$ cat src/rtl/roll_pkg.sv
// rtl/roll_pkg.sv - die codes, sequencer states and die-to-BCD load value mapping
package roll_pkg;

    localparam logic [2:0] D4       = 3'd0;
    localparam logic [2:0] D6       = 3'd1;
    localparam logic [2:0] D8       = 3'd2;
    localparam logic [2:0] D10      = 3'd3;
    localparam logic [2:0] D12      = 3'd4;
    localparam logic [2:0] D20      = 3'd5;
    localparam logic [2:0] D100     = 3'd6;
    localparam logic [2:0] DIE_NONE = 3'd7;

    typedef enum logic [1:0] {
        IDLE   = 2'd0,
        ROLL   = 2'd1,
        SETTLE = 2'd2
    } state_t;

    // d100 loads 00, which the two-digit counter displays as 100
    function automatic logic [7:0] die_to_bcd(input logic [2:0] die);
        logic [7:0] val;
        case (die)
            D4:      val = 8'h04;
            D6:      val = 8'h06;
            D8:      val = 8'h08;
            D10:     val = 8'h10;
            D12:     val = 8'h12;
            D20:     val = 8'h20;
            D100:    val = 8'h00;
            default: val = 8'h00;
        endcase
        return val;
    endfunction

endpackage

$ cat src/rtl/settle_timer.sv
// rtl/settle_timer.sv - decelerating step timer: step k fires after k+1 ticks
module settle_timer #(
    parameter int SETTLE_STEPS = 6
) (
    input  logic clk,
    input  logic rst_n,
    input  logic tick,
    input  logic clear,
    input  logic enable,
    output logic fire,
    output logic last
);

    logic [3:0] k;
    logic [3:0] ic;

    // a tick that would bring ic to k+1 is the step opportunity
    assign fire = enable && tick && (ic == k);
    assign last = fire && (k == 4'(SETTLE_STEPS - 1));

    // count ticks within the current interval and completed intervals
    always_ff @(posedge clk) begin
        if (!rst_n || clear) begin
            k  <= 4'd0;
            ic <= 4'd0;
        end else if (enable && tick) begin
            if (fire) begin
                k  <= k + 4'd1;
                ic <= 4'd0;
            end else begin
                ic <= ic + 4'd1;
            end
        end
    end

endmodule

$ cat src/rtl/roll_sequencer.sv
// rtl/roll_sequencer.sv - dice-roll FSM driving the BCD countdown counter strobes
module roll_sequencer
    import roll_pkg::*;
#(
    parameter int SETTLE_STEPS = 6
) (
    input  logic       clk,
    input  logic       rst_n,
    input  logic       tick,
    input  logic       btn_any,
    input  logic [2:0] die_sel,
    input  logic       cnt_is_one,
    output logic       step,
    output logic       load,
    output logic [7:0] load_val,
    output logic       blank,
    output logic       busy,
    output logic       done
);

    state_t     state;
    logic [2:0] die_reg;
    logic       timer_clear;
    logic       timer_enable;
    logic       fire;
    logic       last;

    // counters restart on every release; a press in SETTLE masks the tick
    assign timer_clear  = (state == ROLL) && !btn_any;
    assign timer_enable = (state == SETTLE) && !btn_any;

    settle_timer #(
        .SETTLE_STEPS(SETTLE_STEPS)
    ) u_settle_timer (
        .clk   (clk),
        .rst_n (rst_n),
        .tick  (tick),
        .clear (timer_clear),
        .enable(timer_enable),
        .fire  (fire),
        .last  (last)
    );

    // state transitions with registered one-cycle strobes
    always_ff @(posedge clk) begin
        if (!rst_n) begin
            state    <= IDLE;
            die_reg  <= DIE_NONE;
            step     <= 1'b0;
            load     <= 1'b0;
            load_val <= 8'h00;
            blank    <= 1'b0;
            busy     <= 1'b0;
            done     <= 1'b0;
        end else begin
            step <= 1'b0;
            load <= 1'b0;
            done <= 1'b0;
            case (state)
                IDLE: begin
                    if (btn_any && die_sel != DIE_NONE) begin
                        die_reg  <= die_sel;
                        load_val <= die_to_bcd(die_sel);
                        load     <= 1'b1;
                        blank    <= 1'b1;
                        busy     <= 1'b1;
                        state    <= ROLL;
                    end else if (btn_any && die_reg != DIE_NONE) begin
                        load_val <= die_to_bcd(die_reg);
                        load     <= 1'b1;
                        blank    <= 1'b1;
                        busy     <= 1'b1;
                        state    <= ROLL;
                    end
                end
                ROLL: begin
                    if (btn_any) begin
                        load <= cnt_is_one;
                        step <= !cnt_is_one;
                    end else begin
                        blank <= 1'b0;
                        state <= SETTLE;
                    end
                end
                SETTLE: begin
                    if (btn_any) begin
                        blank <= 1'b1;
                        state <= ROLL;
                    end else if (fire) begin
                        load <= cnt_is_one;
                        step <= !cnt_is_one;
                        if (last) begin
                            done  <= 1'b1;
                            busy  <= 1'b0;
                            state <= IDLE;
                        end
                    end
                end
                default: begin
                    blank <= 1'b0;
                    busy  <= 1'b0;
                    state <= IDLE;
                end
            endcase
        end
    end

endmodule

$ cat config.mk
export PLATFORM = ihp-sg13g2
export DESIGN_NAME = roll_sequencer
export DESIGN_NICKNAME = d
export VERILOG_FILES = /design/src/rtl/roll_pkg.sv /design/src/rtl/settle_timer.sv /design/src/rtl/roll_sequencer.sv
export SDC_FILE = /design/constraint.sdc
export NUM_CORES = 1
export LEC_CHECK = 0
export BUFFER_PORTS_ARGS = -buffer_cell sg13g2_buf_2
export CORE_MARGIN = 20
export CORE_UTILIZATION = 52
export CTS_BUF_LIST = sg13g2_buf_16
export CTS_CLUSTER_DIAMETER = 60
export CTS_CLUSTER_SIZE = 7
export DETAILED_ROUTE_END_ITERATION = 10
export PLACE_DENSITY = 0.76
export SLEW_MARGIN = 25
export SYNTH_ARGS = -nofsm -noshare
export SYNTH_HDL_FRONTEND = slang
export SYNTH_SLANG_ARGS = --single-unit
$ cat constraint.sdc
create_clock -name clk -period 1 [get_ports clk]
set_input_delay 0.2 -clock clk [delete_from_list [all_inputs] [get_ports clk]]
set_output_delay 0.2 -clock clk [all_outputs]
set_load 0.02 [all_outputs]
# After elaboration in Yosys (flattened, before gate mapping)
# Cells that the tools add are included.
[classes]
n_reduce_logical = 22
n_addsub = 2
eq_ne = 24
n_mux = 32
bitwise_logic = 4
[ops]
columns = ["operator", "n"]
rows = [
  ["one-hot mux 6 bit (6 select lines)", 2],
  ["two-way mux 1 bit", 16],
  ["two-way mux 8 bit", 2],
  ["equality test 3 x 2 -> 1 bit (second input constant)", 4],
  ["equality test 3 bit (second input constant)", 4],
  ["two-way mux 2 bit", 6],
  ["inequality test 3 bit (second input constant)", 4],
  ["one-hot mux 1 bit (3 select lines)", 3],
  ["adder 4 x 1 -> 4 bit (second input constant)", 2],
  ["inequality test 2 bit (second input constant)", 4],
  ["logical AND 1 bit", 7],
  ["equality test 3 x 1 -> 1 bit (second input constant)", 2],
  ["zero test 3 bit", 2],
  ["one-hot mux 2 bit (3 select lines)", 1],
  ["AND reduction 2 bit", 3],
  ["AND reduction 5 bit", 1],
  ["equality test 4 x 3 -> 1 bit (second input constant)", 1],
  ["equality test 4 bit", 1],
  ["two-way mux 4 bit", 1],
  ["NOT 1 bit", 4],
  ["AND reduction 4 bit", 1],
  ["OR reduction 4 bit", 1],
  ["zero test 1 bit", 3],
  ["inequality test 3 x 2 -> 1 bit (second input constant)", 1],
  ["8 further kinds", 8],
]
[word_totals]
out_inout_bits = 13
word_cells = 94
regBits = 26
in_bits = 8

# Longest topological paths before layout
# Gate-level depths: netlist of run 1.
[depth]
depth_word = 9
ltp_mapped = 6
depth_no_buf = 4

# Modules after synthesis
# Synthesis of run 1 repeated with hierarchy kept, for this count alone.
[unflattened]
cells_unflattened = 159
area_unflattened_um2 = 2433.1
[modules_own_cells]
columns = ["module", "instances", "cells_per_inst", "area_each_um2", "seq_area_each_um2"]
rows = [
  ["roll_sequencer", 1, 108, 1605.7, 734.8],
  ["settle_timer", 1, 51, 827.4, 391.9],
]

# Worst setup path after synthesis of run 1
# No wires, ideal clock.
[synth_timing]
kind = "register -> register"
startpoint = "register state[1]"
endpoint = "register u_settle_timer.k[3]"
period_less_slack_ps = 1043
path_stages_with_launch = 7
path_buffers = 2
required_time_ps = 878
slack_ps = -43
arrival_ps = 921
setup_time_ps = 122
cell_sequence = "dfrbpq_1 > buf_16 > nor2b_2 > nand4_1 > buf_4 > nor3_2 > mux2_1"
[synth_via]
elab_chain_cells = 5
elab_cells_between_ends = 8
cone_classes = "2 x eq/ne; 6 x reduce/logical"
[synth_rtl]
columns = ["item", "line_no", "source"]
rows = [
  ["start, declared", "roll_sequencer.sv:21", "state_t state;"],
  ["start signal, assigned", "roll_sequencer.sv:47", "state <= IDLE;"],
  ["start signal, assigned", "roll_sequencer.sv:67", "state <= ROLL;"],
  ["start signal, assigned", "roll_sequencer.sv:73", "state <= ROLL;"],
  ["equality test 2 bit", "roll_sequencer.sv:30", "assign timer_enable = (state == SETTLE) && !btn_any;"],
  ["logical AND 1 bit", "roll_sequencer.sv:30", ""],
  ["logical AND 1 bit", "settle_timer.sv:18, settle_timer.sv:26", ""],
  ["logical AND 1 bit", "settle_timer.sv:18", "assign fire = enable && tick && (ic == k);"],
  ["AND reduction 2 bit (no source line)", "n/a", ""],
  ["end signal, assigned", "settle_timer.sv:28", "k <= k + 4'd1;"],
  ["end, declared", "settle_timer.sv:14", "logic [3:0] k;"],
]
# Several ways; a longest one is shown, not always the timed one.
# A chain may end at the register's enable or synchronous reset.

# Worst setup path in the final report of run 1
[layout_timing]
startpoint = "register state[1]"
endpoint = "register u_settle_timer.ic[0]"
[layout_via]
elab_chain_cells = 5
elab_cells_between_ends = 8
cone_classes = "2 x eq/ne; 1 x mux; 5 x reduce/logical"
[layout_rtl]
columns = ["item", "line_no", "source"]
rows = [
  ["equality test 2 bit", "roll_sequencer.sv:30", ""],
  ["logical AND 1 bit", "roll_sequencer.sv:30", ""],
  ["logical AND 1 bit", "settle_timer.sv:18, settle_timer.sv:26", ""],
  ["logical AND 1 bit", "settle_timer.sv:18", ""],
  ["two-way mux 4 bit", "settle_timer.sv:27", "if (fire) begin"],
  ["end signal, assigned", "settle_timer.sv:31", "ic <= ic + 4'd1;"],
  ["end, declared", "settle_timer.sv:15", "logic [3:0] ic;"],
]
# Several ways; a longest one is shown, not always the timed one.

==> impl_metrics.tcl, run 1 <==
set metrics [dict create \
    synth_area_leaders "dfrbpq_1 (44%), o21ai_1 (5.3%), a221oi_1 (4.0%)" \
    fanout_violations 0 \
    fmax_mhz 1012 \
    grt_pass1_vias 1340 \
    route.detailed.drc 0 \
    avgSynthCellArea_um2 15.16 \
    rrSetupSlack_ns 0.01 \
    grt_util_all_layers_pct 5.506 \
    initial_core_util_pct 56.96 \
    yosys_warnings 1 \
    fillers 217 \
    setup_viol 0 \
    dr.pass1.iters 4 \
    die-area_um2 12100 \
    hold_path_depth 3 \
    antenna_left 0 \
    syn_inst 168 \
    synthSimpleGateAreaFrac_pct 27.99 \
    grt_overflow 0 \
    fin_skew_ns 0.001743 \
    holdWs_ns 0.2496 \
    tap_cells 0 \
    antenna_found_initial 0 \
    status "completed" \
    utilization_pct 72.33 \
    ir_worst_vdd_mv 6.026 \
    globalplace.congestion 0.5029 \
    grt_pass1_wl_um 7646 \
    final_nets 243 \
    wl_per_cell_um 20.58 \
    final-max-slew-violation-count 0 \
    drt_wl_total_um 4856 \
    layout-drive-gt1-share_pct 14.41 \
    p_total_mw 2.539 \
    ff2ff_path_depth 4 \
    reg_top3 "load_val: 5 flops, u_settle_timer.ic: 4 flops, u_settle_timer.k: 4 flops" \
    muxShareOfSynthArea_pct 1.425 \
    tightest_slew_ns 0.2254 \
    dp_slack_ns -0.01979 \
    syn_area_um2 2547 \
    rows 17 \
    rsz0062_at_grt "yes" \
    synth_comb_area_leader "simple AND/OR/NAND/NOR gates" \
    antennaDiodeCount 0 \
    clock_latency_ns 0.13 \
    leakage_nw 95.99 \
    ys_ff_latch 23 \
    cp-start-kind "flip-flop" \
    cts_tree "built" \
    clkSlewWorstSetupHoldPaths_ns 0.02 \
    final.setup.tns_ns 0 \
    critPathKind "reg -> reg" \
    worst_ep_arrival_time_ns 0.99 \
    setup.worst_path.end_class "flip-flop" \
    rr_endpoint "u_settle_timer.ic[0]" \
    hold_class "in -> reg" \
    reg2reg_from "state[1]" \
    io_buffers 17 \
    synth_top_area_share_pct 44.23 \
    cp.required_ns 1.01 \
    whs_endpoint "step" \
    vias 1364 \
    post-route-min-period_ns 0.9880 \
    io_pins 21 \
    power_density_nw_per_um2 785.0 \
    maxCapViolCount 0 \
    largest_register "load_val" \
    clock_path_buffers 2 \
    hpwl_um 3714 \
    timing.slew.headroom_pct 91.01 \
    yosys.area.top_type "dfrbpq_1" \
    clkSinkCount 23 \
    synth_compound_area_share_pct 13.75 \
    yosysSeqAreaShare_pct 44.23 \
    syn_to_final_growth_pct 26.99 \
    hold_viol 0 \
    core_um2 4473 \
    die-height_um 110.0 \
    root_buffer "buf_16" \
    critical_path.max_fanout 5 \
    cts_max_level 2 \
    cts_made_buffers 5 \
    hp-start "rst_n" \
    setup_ws_ns 0.01198 \
    ys_types 29 \
    dieWidth_um 110.0 \
    largest_reg_flops 5 \
    drtIter0Drc 71 \
    grt_max_degree 9 \
    fin_crit_sh_pct 98.80 \
    synthXorXnorAreaFrac_pct 5.128 \
    avgViaCountPerCell 5.780 \
]
==> report_power, final <==
part / internal, mW / switching, mW
sequential: 1.28 / 0.0152
combinational: 0.0826 / 0.133
clock: 0.737 / 0.291
==> worst max-delay path, cell delays in order, from the launching register on <==
cell,delay (ns)
dfrbpq_2,0.20
nor2b_2,0.14
nand3_1,0.16
o21ai_1,0.25
o21ai_1,0.10
==> stage by stage <==
stage | area [µm²] | cells
detailed placement | 2938 | 223
finish | 3235 | 236
global route | 3235 | 236
floorplan | 2723 | 192
CTS | 3181 | 231
global placement | 2938 | 223
==> placed cells by master, fill, tap and decap left out, drive strengths merged <==
cell type | Yosys | final
nand3 | 9 | 9
nand2 | 11 | 11
inv | 11 | 14
tiehi | 1 | 23
nor2b | 11 | 11
and3 | 2 | 2
xor2 | 4 | 4
nand4 | 5 | 5
nand2b | 6 | 6
or2 | 3 | 3
nor4 | 1 | 1
or3 | 2 | 2
nor3 | 10 | 10
a21oi | 11 | 11
xnor2 | 5 | 5
and2 | 6 | 6
buf | 9 | 50
a221oi | 7 | 7
tielo | 1 | 3
a21o | 1 | 1
dfrbpq | 23 | 23
o21ai | 15 | 15
nor2 | 12 | 12
mux2 | 2 | 2
==> routing by layer <==
metal	vias to the layer above	GRT usage (%)	wire length (µm)
Metal1	703	-	-
Metal2	624	13.98	2470
Metal3	37	8.715	2213
Metal5	-	0	0
Metal4	0	0	172
==> cell families after synthesis <==
group                     after synthesis
other                                   2
muxes                                   2
and+or+nand+nor                        78
DFF                                    23
buffers and inverters                  20
xor gates and xnor gates                9
AOI/OAI and AO/OA                      34
==> how the worst max path moves through the flow <==
stage | from | to | slack (ns) | cells after the start
finish | state[1] | u_settle_timer.ic[0] | 0.01 | 4
global route | state[1] | u_settle_timer.ic[0] | -0.06 | 4
CTS | u_settle_timer.k[2] | u_settle_timer.ic[0] | 0.01 | 5
detailed placement | tick | u_settle_timer.k[3] | -0.02 | 6
global placement | die_sel[2] | load_val[3] | 0.0006 | 6
floorplan | state[1] | u_settle_timer.k[3] | 0.003 | 6
==> cell usage after synthesis <==
cell type	number
nor2b_1	9
o21ai_1	15
nor2_1	12
and3_1	2
nor4_1	1
and2_1	6
nand2b_1	6
nand4_1	5
buf_1	4
a21o_1	1
a21oi_1	11
nor3_1	8
nor2b_2	2
or2_1	3
tielo	1
xor2_1	4
or3_1	2
buf_4	1
inv_1	11
nor3_2	2
nand3_1	9
tiehi	1
buf_2	3
xnor2_1	5
a221oi_1	7
buf_16	1
mux2_1	2
dfrbpq_1	23
nand2_1	11
==> timing repair <==
item,CTS,global route
setup endpoints to repair,0,13
setup buffers,0,5
resized for setup,0,6
hold buffers,0,0
==> cell type report <==
class | instances | area [µm²] | area share [%]
clock buffer | 5 | 226.8 | 7.011
timing repair buffer | 45 | 372.0 | 11.50
tie | 26 | 188.7 | 5.833
clock inverter | 3 | 16.33 | 0.5048
inverter | 11 | 59.88 | 1.851
multi-input combinational | 123 | 1237 | 38.25
sequential | 23 | 1134 | 35.05
Power figures use the tool's default switching activity.
==> inputs of run 2 (changes only) <==
- CORE_UTILIZATION: 52 -> 60
- PLACE_DENSITY: 0.76 -> 0.83
- clock period: 1 -> 1.2 ns (I/O delays scaled with it)
==> impl_metrics.tcl, run 2 (same netlist as run 1, synthesis figures left out) <==
set metrics [dict create \
    status "completed" \
    cp.required_ns 1.21 \
    clkSinkCount 23 \
    hold_buffers 0 \
    fanout_violations 0 \
    cts_max_level 2 \
    antenna_found_initial 0 \
    grt_util_all_layers_pct 5.710 \
    fin_skew_ns 0.001495 \
    antenna_left 0 \
    maxCapViolCount 0 \
    post-route-min-period_ns 1.105 \
    most-common-layout-cells "dfrbpq_1 (23), tiehi (23), buf_2 (18)" \
    holdWs_ns 0.3046 \
    tap_cells 0 \
    cts_tree "built" \
    final.setup.tns_ns 0 \
    root_buffer "buf_16" \
    critical_path.max_fanout 7 \
    dr_wl_metal4_um 85 \
    tightest_slew_ns 0.2149 \
    route.detailed.drc 0 \
    drtIter0Drc 81 \
    worst_ep_arrival_time_ns 1.12 \
    hold_class "reg -> reg" \
    rows 16 \
    drt-metal2-wl_um 2222 \
    metal3WireLength_um 2003 \
    io_pins 21 \
    grt_pass1_wl_um 6976 \
    antennaDiodeCount 0 \
    globalplace.congestion 0.4744 \
    io_buffers 17 \
    core_um2 3919 \
    ctsResizeCount 0 \
    setup_ws_ns 0.09530 \
    final_nets 223 \
    avgViaCountPerCell 5.794 \
    rsz0062_at_grt "no" \
    routed.top_layer "Metal4" \
    vias 1240 \
    reg_top3 "load_val: 5 flops, u_settle_timer.ic: 4 flops, u_settle_timer.k: 4 flops" \
    dp_slack_ns 0.06749 \
    clock_latency_ns 0.13 \
    rrSetupSlack_ns 0.1 \
    leakage_nw 74.62 \
    multi_input_area_um2 1230 \
    fin_crit_sh_pct 92.06 \
    dieWidth_um 105.2 \
    clkSlewWorstSetupHoldPaths_ns 0.02 \
    hold_viol 0 \
    clock_path_buffers 2 \
    critPathKind "reg -> reg" \
    die-height_um 105.2 \
    power_density_nw_per_um2 678.8 \
    largest_reg_flops 5 \
    setup.worst_path.end_class "flip-flop" \
    grt_max_degree 9 \
    cts_post_setup_buffers_inserted 0 \
    hpwl_um 3404 \
    layout-drive-gt1-share_pct 12.62 \
    timing.slew.headroom_pct 91.43 \
    fillers 164 \
    die-area_um2 11060 \
    initial_core_util_pct 65.00 \
    final-max-slew-violation-count 0 \
    fmax_mhz 905.2 \
    grt_pass1_vias 1215 \
    setup_viol 0 \
    ir_worst_vdd_mv 7.298 \
    dr.pass1.iters 4 \
    grt_overflow 0 \
    syn_to_final_growth_pct 19.80 \
    cp-start-kind "flip-flop" \
    register_area_um2 1127 \
    wl_per_cell_um 20.14 \
    cts_made_buffers 5 \
    drt_wl_total_um 4311 \
    largest_register "load_val" \
]
-- run 2: critical path, stage by stage (launching register included) --
cell      delay, ns
dfrbpq_1       0.21
nor2b_2        0.19
nand4_1        0.13
buf_1          0.16
nor3_2         0.12
mux2_1         0.17
-- run 2: stage by stage --
step	util, %	instance area (µm²)	cells	power, mW
global placement	71.94	2820	208	1.242
floorplan	-	2722	192	1.200
CTS	77.87	3052	214	2.082
detailed placement	71.94	2820	208	1.248
finish	77.87	3052	214	2.072
global route	77.87	3052	214	2.133
-- run 2: layer usage --
layer | vias to the layer above | track usage, %
Metal5 | - | 0
Metal4 | 0 | 0
Metal3 | 23 | 8.732
Metal2 | 553 | 14.95
Metal1 | 664 | -
-- run 2: cell type report --
cell class,count,area share [%]
multi-input cells,123,40.31
flip-flops and latches,23,36.92
clock buffers,5,7.432
repair buffers,25,7.015
tie cells,26,6.183
inverters,11,1.962
clock inverters,1,0.1784
-- run 2: final timing paths --
path	startpoint	cells past startpoint	end
min reg2reg	load_val[5]	2	load_val[5]
max reg2reg	state[1]	5	u_settle_timer.k[3]
min	load_val[5]	2	load_val[5]
max	state[1]	5	u_settle_timer.k[3]
-- run 2: where the power goes --
| group | internal, mW | switching (mW) |
|---|---|---|
| combinational | 0.0607 | 0.101 |
| clock | 0.608 | 0.217 |
| sequential | 1.07 | 0.0170 |
| total | 1.74 | 0.336 |
==> inputs of run 3 (changes only) <==
==> constraint.sdc (replaced) <==
create_clock -name clk -period 1.32 [get_ports clk]
set_input_delay 0.264 -clock clk [delete_from_list [all_inputs] [get_ports clk]]
set_output_delay 0.264 -clock clk [all_outputs]
set_load 0.005 [all_outputs]
==> impl_metrics.tcl, run 3 (same netlist as run 1, synthesis figures left out) <==
set metrics [dict create \
    final-max-slew-violation-count 0 \
    fin_cells 213 \
    worstSetupStartpoint "state[1]" \
    fin_crit_sh_pct 88.03 \
    core_um2 3919 \
    io_pins 21 \
    antenna_found_initial 0 \
    crit_path_top_delay_cell "dfrbpq_1" \
    final.setup.tns_ns 0 \
    route.detailed.drc 0 \
    power.share.clock_pct 40.3 \
    dr.pass1.iters 4 \
    drtIter0Drc 85 \
    fanout_violations 0 \
    cp.required_ns 1.34 \
    clkSinkCount 23 \
    avgViaCountPerCell 5.934 \
    largest_reg_flops 5 \
    die-height_um 105.2 \
    holdWs_ns 0.3028 \
    setup_ws_ns 0.1580 \
    io_buffers 17 \
    dieWidth_um 105.2 \
    grt_util_all_layers_pct 6.372 \
    fillers 171 \
    vias 1264 \
    crit_chain "nor2b_2 > nand4_1 > buf_1 > nor3_2 > mux2_1" \
    power_density_nw_per_um2 617.2 \
    cts_made_buffers 5 \
    timing.slew.headroom_pct 91.66 \
    metal3WireLength_um 2074 \
    critPathKind "reg -> reg" \
    hold_buffers 0 \
    maxCapViolCount 0 \
    switching_share_pct 16.02 \
    rsz0062_at_grt "no" \
    hp-start "load_val[5]" \
    tightest_slew_ns 0.2091 \
    ir_worst_vdd_mv 3.984 \
    fin_skew_ns 0.002636 \
    wl_per_cell_um 21.74 \
    multi_input_area_um2 1230 \
    fmax_mhz 860.6 \
    antenna_left 0 \
    setup_viol 0 \
    most-common-layout-cells "dfrbpq_1 (23), tiehi (23), buf_2 (17)" \
    layout-drive-gt1-share_pct 12.21 \
    cts_post_setup_buffers_inserted 0 \
    post-route-min-period_ns 1.162 \
    placed_cells 207 \
    power.switching_mw 0.3008 \
    ctsResizeCount 0 \
    globalplace.congestion 0.4777 \
    cts_tree "built" \
    worst_ep_arrival_time_ns 1.18 \
    reg2reg_from "state[1]" \
    clkSlewWorstSetupHoldPaths_ns 0.02 \
    hpwl_um 3615 \
    drt-metal2-wl_um 2394 \
    grt_pass1_vias 1306 \
    rows 16 \
    grt_pass1_wl_um 7653 \
    clock_path_buffers 2 \
    status "completed" \
    register_area_um2 1127 \
    syn_to_final_growth_pct 19.44 \
    slowest_delay_ns 0.24 \
    final_nets 222 \
    drt_wl_total_um 4631 \
    initial_core_util_pct 65.00 \
    dr_wl_metal4_um 162 \
    root_buffer "buf_16" \
    dp_slack_ns 0.1573 \
    hold_class "reg -> reg" \
    hold_viol 0 \
    seqPwrFrac_pct 52.5 \
    largest_register "load_val" \
    reg_top3 "load_val: 5 flops, u_settle_timer.ic: 4 flops, u_settle_timer.k: 4 flops" \
    setup.worst_path.end_class "flip-flop" \
    cts_max_level 2 \
    tap_cells 0 \
    p_int_mw 1.577 \
    clock_latency_ns 0.14 \
    grt_max_degree 9 \
    cp-start-kind "flip-flop" \
    comb_power_share_pct 7.2 \
    critical_path.max_fanout 7 \
    leakage_nw 72.86 \
    grt_overflow 0 \
    antennaDiodeCount 0 \
    die-area_um2 11060 \
]
==> run 3: cell count changes in the layout (fill, tap and decap cells not counted), sizes merged <==
cell  delta
buf      -1
==> run 3: path summary, 6_finish.rpt <==
check / end / slack, ns / cells past startpoint
worst max-delay path: u_settle_timer.k[3] / 0.16 / 5
worst min-delay path: load_val[5] / 0.30 / 2
worst max register to register: u_settle_timer.k[3] / 0.16 / 5
worst min register to register: load_val[5] / 0.30 / 2
==> run 3: final cells by class <==
class	instances	area share, %
Multi-Input combinational cell	123	40.43
Sequential cell	23	37.03
Clock buffer	5	7.454
Timing Repair Buffer	24	6.738
Tie cell	26	6.202
Inverter	11	1.968
Clock inverter	1	0.1789
==> run 3: power by group through the flow <==
stage	logic, mW	clock network (mW)	registers [mW]
2_1_floorplan	0.0896	0	0.988
3_3_place_gp	0.125	0	0.990
3_5_place_dp	0.131	0	0.992
4_1_cts	0.132	0.764	0.986
5_1_grt	0.152	0.795	0.989
6_report	0.135	0.757	0.986
==> run 3: layer usage <==
metal / vias up / GRT usage (%) / share of wire (%)
Metal5: - / 0 / 0
Metal4: 0 / 0 / 3.5
Metal3: 43 / 9.827 / 45
Metal2: 562 / 16.57 / 52
Metal1: 659 / - / -
==> run 3: critical path: cells and delay by family (launching register included) <==
kind	cells	cell delay (ns)
buffers and inverters	1	0.16
DFF	1	0.24
muxes	1	0.17
and+or+nand+nor	3	0.48
==> run 3: stage by stage <==
stage	utilization [%]	power, mW	area (µm²)
2_1_floorplan	-	1.077	2722
3_3_place_gp	71.71	1.115	2811
3_5_place_dp	71.71	1.122	2811
4_1_cts	77.64	1.882	3043
5_1_grt	77.64	1.935	3043
6_report	77.64	1.878	3043
